<file path="src/rtl/speed_mode_sequencer_pkg.sv">
// Shared definitions for the speed-select path: mode codes, FSM state
// encodings and default timing parameters.
package speed_mode_sequencer_pkg;

  localparam logic [1:0] MODE_STOP = 2'b00;
  localparam logic [1:0] MODE_SLOW = 2'b01;
  localparam logic [1:0] MODE_MED  = 2'b10;
  localparam logic [1:0] MODE_FAST = 2'b11;

  typedef enum logic [2:0] {
    ST_WAIT_LOCK = 3'd0,
    ST_RUN       = 3'd1,
    ST_DRAIN     = 3'd2,
    ST_SWITCH    = 3'd3,
    ST_SETTLE    = 3'd4
  } state_t;

  localparam int DEFAULT_SYNC_STAGES     = 2;
  localparam int DEFAULT_DEBOUNCE_CYCLES = 1000000;
  localparam int DEFAULT_GUARD_CYCLES    = 16;

  // Mode 00 parks the downstream counter, every other mode runs it.
  function automatic logic mode_enables_clock(input logic [1:0] mode);
    return (mode != MODE_STOP);
  endfunction

endpackage

</file>
<file path="src/rtl/speed_mode_sequencer_sw_debounce.sv">
// Debouncer for an already-synchronised multi-bit level. The output only
// follows the input once it has held one value for DEBOUNCE_CYCLES cycles.
module sw_debounce
  import speed_mode_sequencer_pkg::*;
#(
  parameter int WIDTH           = 2,
  parameter int DEBOUNCE_CYCLES = DEFAULT_DEBOUNCE_CYCLES
) (
  input  logic             clk_100mhz,
  input  logic             rst,
  input  logic [WIDTH-1:0] level,
  output logic [WIDTH-1:0] level_db
);

  localparam int CNT_W = (DEBOUNCE_CYCLES > 1) ? $clog2(DEBOUNCE_CYCLES) : 1;
  localparam logic [CNT_W-1:0] RELOAD = CNT_W'(DEBOUNCE_CYCLES - 1);

  logic [WIDTH-1:0] candidate;
  logic [CNT_W-1:0] hold_cnt;

  // Down-counter restarts on every change; terminal count commits the candidate.
  always_ff @(posedge clk_100mhz or posedge rst) begin
    if (rst) begin
      candidate <= '0;
      hold_cnt  <= '0;
      level_db  <= '0;
    end else if (level != candidate) begin
      candidate <= level;
      hold_cnt  <= RELOAD;
    end else if (hold_cnt != '0) begin
      hold_cnt <= hold_cnt - 1'b1;
    end else begin
      level_db <= candidate;
    end
  end

endmodule

</file>
<file path="src/rtl/speed_mode_sequencer.sv">
// Speed-select sequencer for the clock mux and its gated counter.
// Conditions the mode switches and lock status, then moves the mux select
// only while the clock enable is held low for a guard period on each side.
//
// state      | meaning
// -----------+-------------------------------------------------------------
// WAIT_LOCK  | clocking wizard not locked, clk_en low, clk_sel held
// RUN        | clock enabled for non-stop modes, watching for a mode change
// DRAIN      | clk_en low for GUARD_CYCLES before the select moves
// SWITCH     | one cycle: clk_sel takes the latched target, count bumps
// SETTLE     | clk_en low for GUARD_CYCLES after the select moved
module speed_mode_sequencer
  import speed_mode_sequencer_pkg::*;
#(
  parameter int SYNC_STAGES     = DEFAULT_SYNC_STAGES,
  parameter int DEBOUNCE_CYCLES = DEFAULT_DEBOUNCE_CYCLES,
  parameter int GUARD_CYCLES    = DEFAULT_GUARD_CYCLES
) (
  input  logic       clk_100mhz,
  input  logic       rst,
  input  logic [1:0] sw,
  input  logic       locked,
  output logic [1:0] clk_sel,
  output logic       clk_en,
  output logic       busy,
  output logic       mode_changed,
  output logic [7:0] switch_count
);

  localparam int GUARD_W = (GUARD_CYCLES > 1) ? $clog2(GUARD_CYCLES) : 1;
  localparam logic [GUARD_W-1:0] GUARD_LAST = GUARD_W'(GUARD_CYCLES - 1);

  // Bit 2 carries locked, bits 1:0 carry sw; all share one synchroniser chain.
  logic [SYNC_STAGES-1:0][2:0] sync_q;
  logic [1:0]                  sw_s;
  logic                        locked_s;
  logic [1:0]                  sw_db;

  state_t             state;
  logic [1:0]         target;
  logic [GUARD_W-1:0] guard_cnt;

  assign sw_s     = sync_q[SYNC_STAGES-1][1:0];
  assign locked_s = sync_q[SYNC_STAGES-1][2];

  // Shift the asynchronous inputs through SYNC_STAGES flops.
  always_ff @(posedge clk_100mhz or posedge rst) begin
    if (rst) begin
      sync_q <= '0;
    end else begin
      sync_q <= {sync_q[SYNC_STAGES-2:0], {locked, sw}};
    end
  end

  sw_debounce #(
    .WIDTH           (2),
    .DEBOUNCE_CYCLES (DEBOUNCE_CYCLES)
  ) u_sw_debounce (
    .clk_100mhz (clk_100mhz),
    .rst        (rst),
    .level      (sw_s),
    .level_db   (sw_db)
  );

  // Sequencing FSM with registered outputs; loss of lock overrides everything.
  always_ff @(posedge clk_100mhz or posedge rst) begin
    if (rst) begin
      state        <= ST_WAIT_LOCK;
      clk_sel      <= MODE_STOP;
      clk_en       <= 1'b0;
      busy         <= 1'b1;
      mode_changed <= 1'b0;
      switch_count <= 8'd0;
      guard_cnt    <= '0;
      target       <= MODE_STOP;
    end else begin
      mode_changed <= 1'b0;
      if ((state != ST_WAIT_LOCK) && !locked_s) begin
        state  <= ST_WAIT_LOCK;
        clk_en <= 1'b0;
        busy   <= 1'b1;
      end else begin
        case (state)
          ST_WAIT_LOCK: begin
            clk_en <= 1'b0;
            busy   <= 1'b1;
            if (locked_s) begin
              target    <= sw_db;
              guard_cnt <= '0;
              state     <= ST_SWITCH;
            end
          end
          ST_RUN: begin
            if (sw_db != clk_sel) begin
              target    <= sw_db;
              clk_en    <= 1'b0;
              busy      <= 1'b1;
              guard_cnt <= '0;
              state     <= ST_DRAIN;
            end else begin
              clk_en <= mode_enables_clock(clk_sel);
              busy   <= 1'b0;
            end
          end
          ST_DRAIN: begin
            clk_en <= 1'b0;
            if (guard_cnt == GUARD_LAST) begin
              guard_cnt <= '0;
              state     <= ST_SWITCH;
            end else begin
              guard_cnt <= guard_cnt + 1'b1;
            end
          end
          ST_SWITCH: begin
            clk_en       <= 1'b0;
            clk_sel      <= target;
            switch_count <= switch_count + 8'd1;
            mode_changed <= (target != clk_sel);
            guard_cnt    <= '0;
            state        <= ST_SETTLE;
          end
          ST_SETTLE: begin
            if (guard_cnt == GUARD_LAST) begin
              clk_en <= mode_enables_clock(clk_sel);
              busy   <= 1'b0;
              state  <= ST_RUN;
            end else begin
              clk_en    <= 1'b0;
              guard_cnt <= guard_cnt + 1'b1;
            end
          end
          default: begin
            clk_en <= 1'b0;
            busy   <= 1'b1;
            state  <= ST_WAIT_LOCK;
          end
        endcase
      end
    end
  end

endmodule

</file>
<file path="config.mk">
export PLATFORM = ihp-sg13g2
export DESIGN_NAME = speed_mode_sequencer
export DESIGN_NICKNAME = d
export VERILOG_FILES = /design/src/rtl/speed_mode_sequencer_pkg.sv /design/src/rtl/speed_mode_sequencer_sw_debounce.sv /design/src/rtl/speed_mode_sequencer.sv
export SDC_FILE = /design/constraint.sdc
export NUM_CORES = 1
export LEC_CHECK = 0
export BUFFER_PORTS_ARGS = -buffer_cell sg13g2_buf_2
export CORE_ASPECT_RATIO = 1.1
export CORE_MARGIN = 25
export CORE_UTILIZATION = 50
export CTS_CLUSTER_SIZE = 5
export DETAILED_ROUTE_END_ITERATION = 8
export PLACE_DENSITY = 0.8
export SLEW_MARGIN = 20
export SYNTH_ARGS = -nofsm -noshare
export SYNTH_HDL_FRONTEND = slang
export SYNTH_SLANG_ARGS = --single-unit
</file>
<file path="constraint.sdc">
create_clock -name clk_100mhz -period 1.85 [get_ports clk_100mhz]
set_input_delay 0 -clock clk_100mhz [delete_from_list [all_inputs] [get_ports clk_100mhz]]
set_output_delay 0 -clock clk_100mhz [all_outputs]
set_load 0.1 [all_outputs]
</file>
==> results of run 1 <==
-- layer usage --
layer	track usage	up-vias
Metal5	0	-
Metal4	0	0
Metal3	0.0637	29
Metal2	0.108	708
Metal1	-	891
-- placed cells by master, fill, tap and decap left out, types with 9 or more instances in the layout --
cell type and instances:
xnor2_1 12, nand2_1 15, nand3_1 13, mux2_1 9, nor2_1 14, buf_1 14, inv_1 10, dfrbpq_1 52
buf_2 17, buf_4 9, o21ai_1 20, nor3_1 9
-- path summary, 6_finish.rpt --
check                                                          to  slack, ns  cells after the start
max                        u_sw_debounce.hold_cnt[18]$_DFFE_PP0P_       0.46                      6
min                         u_sw_debounce.hold_cnt[6]$_DFFE_PP0P_       0.10                      2
max reg2reg                u_sw_debounce.hold_cnt[18]$_DFFE_PP0P_       0.46                      6
min reg2reg                                     sw_s[1]$_DFF_PP0_       0.20                      0
max in group asynchronous                      locked_s$_DFF_PP0_       1.22                      5
min in group clk_100mhz                         sw_s[1]$_DFF_PP0_       0.20                      0
-- critical path, stage by stage (launching register included) --
cell and delay [ns]:
dfrbpq_1 0.23, nor4_2 0.22, nand3_1 0.18, buf_1 0.17, or4_2 0.27, nor4_1 0.11
nand3b_1 0.10
-- power groups by stage --
stage          clock, W  combinational, W  sequential, W
2_1_floorplan         0         0.0000991        0.00172
3_3_place_gp          0          0.000256        0.00162
3_5_place_dp          0          0.000262        0.00162
4_1_cts        0.000425          0.000267        0.00160
5_1_grt        0.000461          0.000282        0.00161
6_report       0.000412          0.000263        0.00160
-- through the flow --
| stage | total power, W | cell area (µm²) |
|---|---|---|
| finish | 0.00228 | 4700 |
| global route | 0.00235 | 4700 |
| global placement | 0.00188 | 4500 |
| CTS | 0.00230 | 4700 |
| detailed placement | 0.00189 | 4500 |
| floorplan | 0.00182 | 4320 |
-- sequential cells by signal, indices dropped and copies added (netlist names) --
signal	cells
u_sw_debounce.hold_cnt	20
switch_count	8
guard_cnt	4
state	3
sync_q	3
clk_sel	2
sw_s	2
target	2
u_sw_debounce.candidate	2
u_sw_debounce.level_db	2
busy	1
clk_en	1
locked_s	1
mode_changed	1
-- logic make-up after synthesis --
kind of cell              after synthesis  synth area share
AOI/OAI and AO/OA                      29            0.0626
xor gates and xnor gates               20            0.0673
buffers and inverters                  15            0.0248
DFF                                    52             0.590
muxes                                   9            0.0378
and+or+nand+nor                        97             0.217
-- final cells by class --
| cell class | instances | area [µm²] |
|---|---|---|
| Inverter | 6 | 32.7 |
| Fill cell | 432 | 3600 |
| Timing Repair Buffer | 34 | 305 |
| Sequential cell | 52 | 2550 |
| Clock buffer | 9 | 131 |
| Clock inverter | 4 | 21.8 |
| Multi-Input combinational cell | 155 | 1660 |
==> flow_summary.ini, run 1 <==
[run_status]
outcome = finished clean

[synth]
synth-seq-area-share = 0.590
ys_ff_latch = 52
synth_area_per_cell_um2 = 19.4
yosysTopAreaCellShare = 0.590
synth_area_mm2 = 0.00432
synth.area.top_cells = dfrbpq_1 59%, o21ai_1 4.2%, xnor2_1 4.0%, mux2_1 3.8%, nand3_1 2.7%
netlist_instances = 222
yosys_warnings = 1
synth_top_area_cell = dfrbpq_1
ys_top_cells_by_count = 52 x dfrbpq_1, 20 x o21ai_1, 15 x nand2_1
synth_nets = 227
post-synth-top-count-cell = dfrbpq_1
yosysUniqueCellTypes = 27
yosys_most_used_dff = dfrbpq_1

[cells_and_area]
antenna_cells = 0
final_util = 0.566
drive_above_1_share = 0.123
fin_cells = 260
nNetsFinal = 263
syn_to_final_growth_pct = 8.87

[place]
pre_cts_slack_ns = 0.469
hpwl_um = 4550
gp_congestion = 0.488
placedCellCount = 244
port_buffers = 17

[setup_path]
cp.arrival_ns = 1.50
cp-end-kind = flip-flop
r2r-start = u_sw_debounce.hold_cnt[0]$_DFFE_PP0P_
start_kind = flip-flop
crit_fanout = 8
crit_required_ns = 1.96
crit_path_start = u_sw_debounce.hold_cnt[0]$_DFFE_PP0P_
path_class = reg -> reg

[cts]
insertion_delay_ns = 0.23
cts-resized-gates = 0
ctsHoldBuffers = 3
cts_num_sinks = 52
cts_post_setup_buffers_inserted = 0
cts_root_buf = buf_4
cts_tree = done
clkTransAtPathRegs_ns = 0.05
htreeDepth = 3
cts_buffers = 9
clockBufferDepth = 2

[detailed_routing]
antenna_left = 0
route.detailed.drc = 0
metal4_length_um = 113
wl_metal2_um = 3480
dr_total_vias = 1628
wl_metal3_um = 2370
vias_per_cell = 6.26
drt_wl_total_um = 5970
drtIter0Drc = 98
top_layer = Metal4
dr.pass1.iters = 4
post_drt_wl_per_cell_um = 22.9

[floorplanning]
rows = 25
die_h_um = 147
ios = 18
core_area_mm2 = 0.00830
fp.dieArea_mm2 = 0.0204
tap_cells = 0
initial_core_util = 0.520
die_x_um = 139

[sta]
skew_ns = 0.00376
drv_fanout = 0
fin_hold_ws_ns = 0.103
finalHoldViolations = 0
setup_slack_ns = 0.461
rsz0062_at_grt = no
tns_ns = 0
timing.fmax_ghz = 0.720
finalCritPeriodShare = 0.751
relSlewSlack = 0.876
tightest_slew_ns = 0.310
setup_viol = 0
slew_viol_final = 0
fin_crit_ns = 1.39

[pwr]
pwr-share-seq = 0.704
powerDensity_mw_per_mm2 = 485
internal_power_w = 0.00182
ir_drop_v = 0.00390
p_sw_w = 0.000464
p_sw_frac = 0.204
power_frac_clock = 0.181
combPwrFrac = 0.115
p_leak_nw = 249

[grt]
grt_overflow = 0
antenna_found_initial = 0
grt_pass1_vias = 1652
grt_util_all_layers = 0.0416
grt_pass1_wl_um = 9740
grt_max_degree = 9

[min_path]
hold_class = in -> async

[flow_run]
cap_violations = 0
Power figures use the tool's default switching activity.
==> inputs of run 2 (changes only) <==
PLACE_DENSITY = 0.82   (was 0.8)
clock period = 1.1 ns   (was 1.85 ns; I/O delays follow)
==> run 2 against run 1 <==
The flow now finishes with violations (setup timing). First-iteration DRC count is 37% higher. Maximum frequency up 15%. Cell area increased by 9.8%. Register-to-register slack got worse by 0.57 ns. Cell count increased by 18%. Count of clock-buffer cells in the layout is 3 higher. Non-clock buffer count grew 44. Critical path depth fell by 1. Clock power rose by 80%. Sequential power increased by 69%. Wire length rose by 11%. Critical path type unchanged. Critical endpoint is now u_sw_debounce.hold_cnt[6]$_DFFE_PP0P_. Highest routed layer unchanged.
==> flow_summary.ini, run 2 (synthesis gave the netlist of run 1 again) <==
[run_status]
outcome = finished with violations
violations = setup timing

[place]
port_buffers = 17
gp_congestion = 0.493
pre_cts_slack_ns = -0.0838
hpwl_um = 4820

[flow_run]
cap_violations = 0

[cells_and_area]
antenna_cells = 0
nNetsFinal = 307
layout_common_cells = 53 x buf_1, 37 x dfrbpq_1, 24 x buf_2
largest_reg_flops = 20
drive_above_1_share = 0.228
top_register = u_sw_debounce.hold_cnt
mostFrequentLayoutCell = buf_1
reg_top3 = u_sw_debounce.hold_cnt x20, switch_count x8, guard_cnt x4
syn_to_final_growth_pct = 19.5

[cts]
cts_num_sinks = 52
clkTransAtPathRegs_ns = 0.05
cts_tree = done
cts_root_buf = buf_4
htreeDepth = 3
insertion_delay_ns = 0.23
clockBufferDepth = 2
cts_buffers = 9

[pwr]
finalPower_w = 0.00392
p_leak_nw = 227
powerDensity_mw_per_mm2 = 759
ir_drop_v = 0.00626

[setup_path]
path_class = reg -> reg
crit_fanout = 6
cp.arrival_ns = 1.32
start_kind = flip-flop
cp-end-kind = flip-flop
crit_required_ns = 1.22

[grt]
grt_util_all_layers = 0.0455
grt_overflow = 0
antenna_found_initial = 0
grt_pass1_wl_um = 10900
grt_pass1_vias = 1818
grt_max_degree = 9

[sta]
finalCritPeriodShare = 1.10
setup_viol = 21
skew_ns = 0.00472
drv_fanout = 0
rsz0062_at_grt = yes
relSlewSlack = 0.912
tns_ns = -1.69
timing.fmax_ghz = 0.829
setup_slack_ns = -0.107
slew_viol_final = 0
tightest_slew_ns = 0.220
fin_crit_ns = 1.21
finalHoldViolations = 0

[detailed_routing]
dr.pass1.iters = 4
drtIter0Drc = 134
dr_total_vias = 1846
antenna_left = 0
post_drt_wl_per_cell_um = 21.6
route.detailed.drc = 0
drt_wl_total_um = 6630
vias_per_cell = 6.01

[floorplanning]
fp.dieArea_mm2 = 0.0204
tap_cells = 0
rows = 25
initial_core_util = 0.520
die_h_um = 147
ios = 18
die_x_um = 139
core_area_mm2 = 0.00830

[min_path]
hold_class = in -> async
## run 2: cell count changes in the layout (fill, tap and decap cells not counted), sizes merged
cell  before  now
buf       40   87
## run 2: repair_timing
item,4_1_cts,5_1_grt
gates resized for setup,8,15
setup buffers,3,8
pin swaps,11,12
hold buffers,3,0
setup endpoints to repair,22,31
endpoints found under the hold margin,3,0
cloned,0,0
## run 2: path summary, 6_finish.rpt
check	end	cells after the start	slack [ns]	startpoint
hold / removal	u_sw_debounce.hold_cnt[1]$_DFFE_PP0P_	2	0.01	rst
hold reg to reg	sw_s[0]$_DFF_PP0_	0	0.20	sync_q[0]$_DFF_PP0_
setup / recovery	u_sw_debounce.hold_cnt[6]$_DFFE_PP0P_	5	-0.11	u_sw_debounce.hold_cnt[11]$_DFFE_PP0P_
setup reg to reg	u_sw_debounce.hold_cnt[6]$_DFFE_PP0P_	5	-0.11	u_sw_debounce.hold_cnt[11]$_DFFE_PP0P_
min in group clk_100mhz	sw_s[0]$_DFF_PP0_	0	0.20	sync_q[0]$_DFF_PP0_
max in group asynchronous	u_sw_debounce.hold_cnt[5]$_DFFE_PP0P_	4	0.67	rst
## run 2: stage by stage
stage	hold slack [ns]	area, µm²	utilization	cells
after floorplan	0.0322	4380	-	222
after global placement	0.0918	4790	0.577	278
after detailed placement	0.0918	4790	0.577	278
after CTS	0.00562	5050	0.608	299
after global routing	0.00705	5160	0.622	307
final	0.0143	5160	0.622	307
## run 2: metal layers
metal,GRT usage,part of all wire,routed length [µm]
Metal2,0.126,0.58,3850
Metal3,0.0637,0.40,2630
Metal4,0,0.022,149
Metal5,0,0,0
## run 2: report_power, final
part	switching, W	internal [W]	total, W
clock network	0.000397	0.000343	0.000740
registers	0.0000685	0.00263	0.00270
logic	0.000337	0.000139	0.000477
total	0.000803	0.00312	0.00392
## run 2: worst max-delay path: stages, from the launching register on
cell	delay, ns
dfrbpq_2	0.19
or4_1	0.21
or4_1	0.20
or4_1	0.27
nand2_2	0.08
mux2_1	0.16
## run 2: cell type report
type	count	area, µm²
clock buffers	12	152
multi-input cells	155	1730
fillers	403	3140
repair buffers	78	644
clock inverters	4	21.8
inverters	6	34.5
flip-flops and latches	52	2570
==> inputs of run 3 (changes only) <==
BUFFER_PORTS_ARGS = unset   (was -buffer_cell sg13g2_buf_2)
DONT_BUFFER_PORTS = 1   (was unset)
PLACE_DENSITY = 0.8   (was 0.82)
==> run 3 against run 2 <==
The run still ends with setup timing unresolved. Cell area shrank 2.2%. Wire length shrank 3.6%. Sequential cell count is the same. Sequential power is essentially flat. Total power shrank 0.82%. Clock power shrank 2%. First-iteration DRC count shrank 45%. Register-to-register slack is essentially flat. Largest power group unchanged.
==> flow_summary.ini, run 3 (synthesis gave the netlist of run 1 again) <==
[place]
pre_cts_slack_ns = -0.117
place_area_mm2 = 0.00467
port_buffers = 0
hpwl_um = 4830
gp_congestion = 0.482

[min_path]
hold_class = in -> reg
hold_start = sw[1]

[grt]
grt_pass1_wl_um = 10300
antenna_found_initial = 0
grt_max_degree = 9
grt_util_all_layers = 0.0441
grt_pass1_vias = 1727
grt_overflow = 0

[cells_and_area]
multi_input_area_mm2 = 0.00175
reg_top3 = u_sw_debounce.hold_cnt x20, switch_count x8, guard_cnt x4
largest_reg_flops = 20
drive_above_1_share = 0.178
syn_to_final_growth_pct = 16.9
layout_common_cells = 56 x buf_1, 39 x dfrbpq_1, 20 x o21ai_1
top_register = u_sw_debounce.hold_cnt
nFillCells = 403
antenna_cells = 0
fin_area_mm2 = 0.00505
nNetsFinal = 292
seq_area_mm2 = 0.00257
final_util = 0.608
mostFrequentLayoutCell = buf_1

[sta]
timing.fmax_ghz = 0.820
fin_crit_ns = 1.22
relSlewSlack = 0.798
drv_fanout = 0
slew_viol_final = 0
finalCritPeriodShare = 1.11
finalHoldViolations = 0
tightest_slew_ns = 0.507
rsz0062_at_grt = yes
setup_viol = 22
fin_hold_ws_ns = 0.159
skew_ns = 0.00532
setup_slack_ns = -0.120

[flow_run]
cap_violations = 0

[detailed_routing]
post_drt_wl_per_cell_um = 21.9
route.detailed.drc = 0
dr.pass1.iters = 4
vias_per_cell = 6.01
dr_total_vias = 1755
drt_wl_total_um = 6390
antenna_left = 0
drtIter0Drc = 74

[floorplanning]
core_area_mm2 = 0.00830
ios = 18
rows = 25
fp.dieArea_mm2 = 0.0204
initial_core_util = 0.520
die_h_um = 147
tap_cells = 0
die_x_um = 139

[cts]
cts_num_sinks = 52
clockBufferDepth = 2
cts_buffers = 9
insertion_delay_ns = 0.23
clkTransAtPathRegs_ns = 0.05
htreeDepth = 3
cts_root_buf = buf_4
cts_tree = done

[setup_path]
path_class = reg -> reg
crit_required_ns = 1.22
crit_chain = nor4_2, nand3_1, buf_1, or4_1, buf_8, nand2_2, mux2_1
start_kind = flip-flop
critPathSlowestCell = dfrbpq_2
cp-end-kind = flip-flop
crit_path_start = u_sw_debounce.hold_cnt[1]$_DFFE_PP0P_
slowest_delay_ns = 0.19
crit_fanout = 7
cp.arrival_ns = 1.34
r2r-start = u_sw_debounce.hold_cnt[1]$_DFFE_PP0P_

[pwr]
p_leak_nw = 233
p_sw_frac = 0.203
powerDensity_mw_per_mm2 = 770
combPwrFrac = 0.119
ir_drop_v = 0.00424
internal_power_w = 0.00310
p_sw_w = 0.000787
power_frac_clock = 0.187
pwr-share-seq = 0.695

[run_status]
outcome = finished with violations
violations = setup timing
## run 3: power groups by stage
stage          logic, W  registers (W)  clock network (W)
3_3_place_gp   0.000437        0.00272                  0
6_report       0.000462        0.00270           0.000726
3_5_place_dp   0.000446        0.00273                  0
4_1_cts        0.000455        0.00269           0.000746
2_1_floorplan  0.000167        0.00290                  0
5_1_grt        0.000495        0.00270           0.000819
## run 3: cell type report
| class | count | share of cell area |
|---|---|---|
| flip-flops and latches | 52 | 0.510 |
| multi-input cells | 155 | 0.346 |
| repair buffers | 63 | 0.103 |
| clock buffers | 12 | 0.0302 |
| inverters | 6 | 0.00683 |
| clock inverters | 4 | 0.00431 |
## run 3: per-layer routing
metal / vias to the layer above / routed length (µm) / global-route usage
Metal3: 44 / 2290 / 0.0602
Metal4: 0 / 173 / 0
Metal2: 767 / 3930 / 0.124
Metal5: - / 0 / 0
Metal1: 944 / - / -
## run 3: worst max-delay path, delay by kind of cell (launching register included)
| family | cells | cell delay [ns] |
|---|---|---|
| flip-flops | 1 | 0.19 |
| buffers and inverters | 2 | 0.21 |
| AND/OR/NAND/NOR | 4 | 0.57 |
| multiplexers | 1 | 0.15 |
## run 3: timing repair
item                       CTS  global route
setup endpoints to repair   22            31
pin swaps                    8             8
gates resized for setup      5            17
hold endpoints to repair     7             0
setup buffers                3             3
hold buffers                 4             0
## run 3: path summary, 6_finish.rpt
kind / depth (start not counted) / endpoint / slack (ns)
setup / recovery: 7 / u_sw_debounce.hold_cnt[6]$_DFFE_PP0P_ / -0.12
hold / removal: 1 / sync_q[1]$_DFF_PP0_ / 0.16
setup reg to reg: 7 / u_sw_debounce.hold_cnt[6]$_DFFE_PP0P_ / -0.12
hold reg to reg: 0 / sw_s[1]$_DFF_PP0_ / 0.20
max in group asynchronous: 4 / sync_q[2]$_DFF_PP0_ / 0.33
min in group asynchronous: 2 / u_sw_debounce.candidate[0]$_DFFE_PP0P_ / 0.37
## run 3: stage by stage
step	setup TNS, ns	total power [W]	std cells
2_1_floorplan	-0.981	0.00307	222
3_3_place_gp	-0.375	0.00316	266
3_5_place_dp	-1.59	0.00317	266
4_1_cts	-0.985	0.00390	289
5_1_grt	-2.89	0.00402	292
6_report	-1.36	0.00389	292
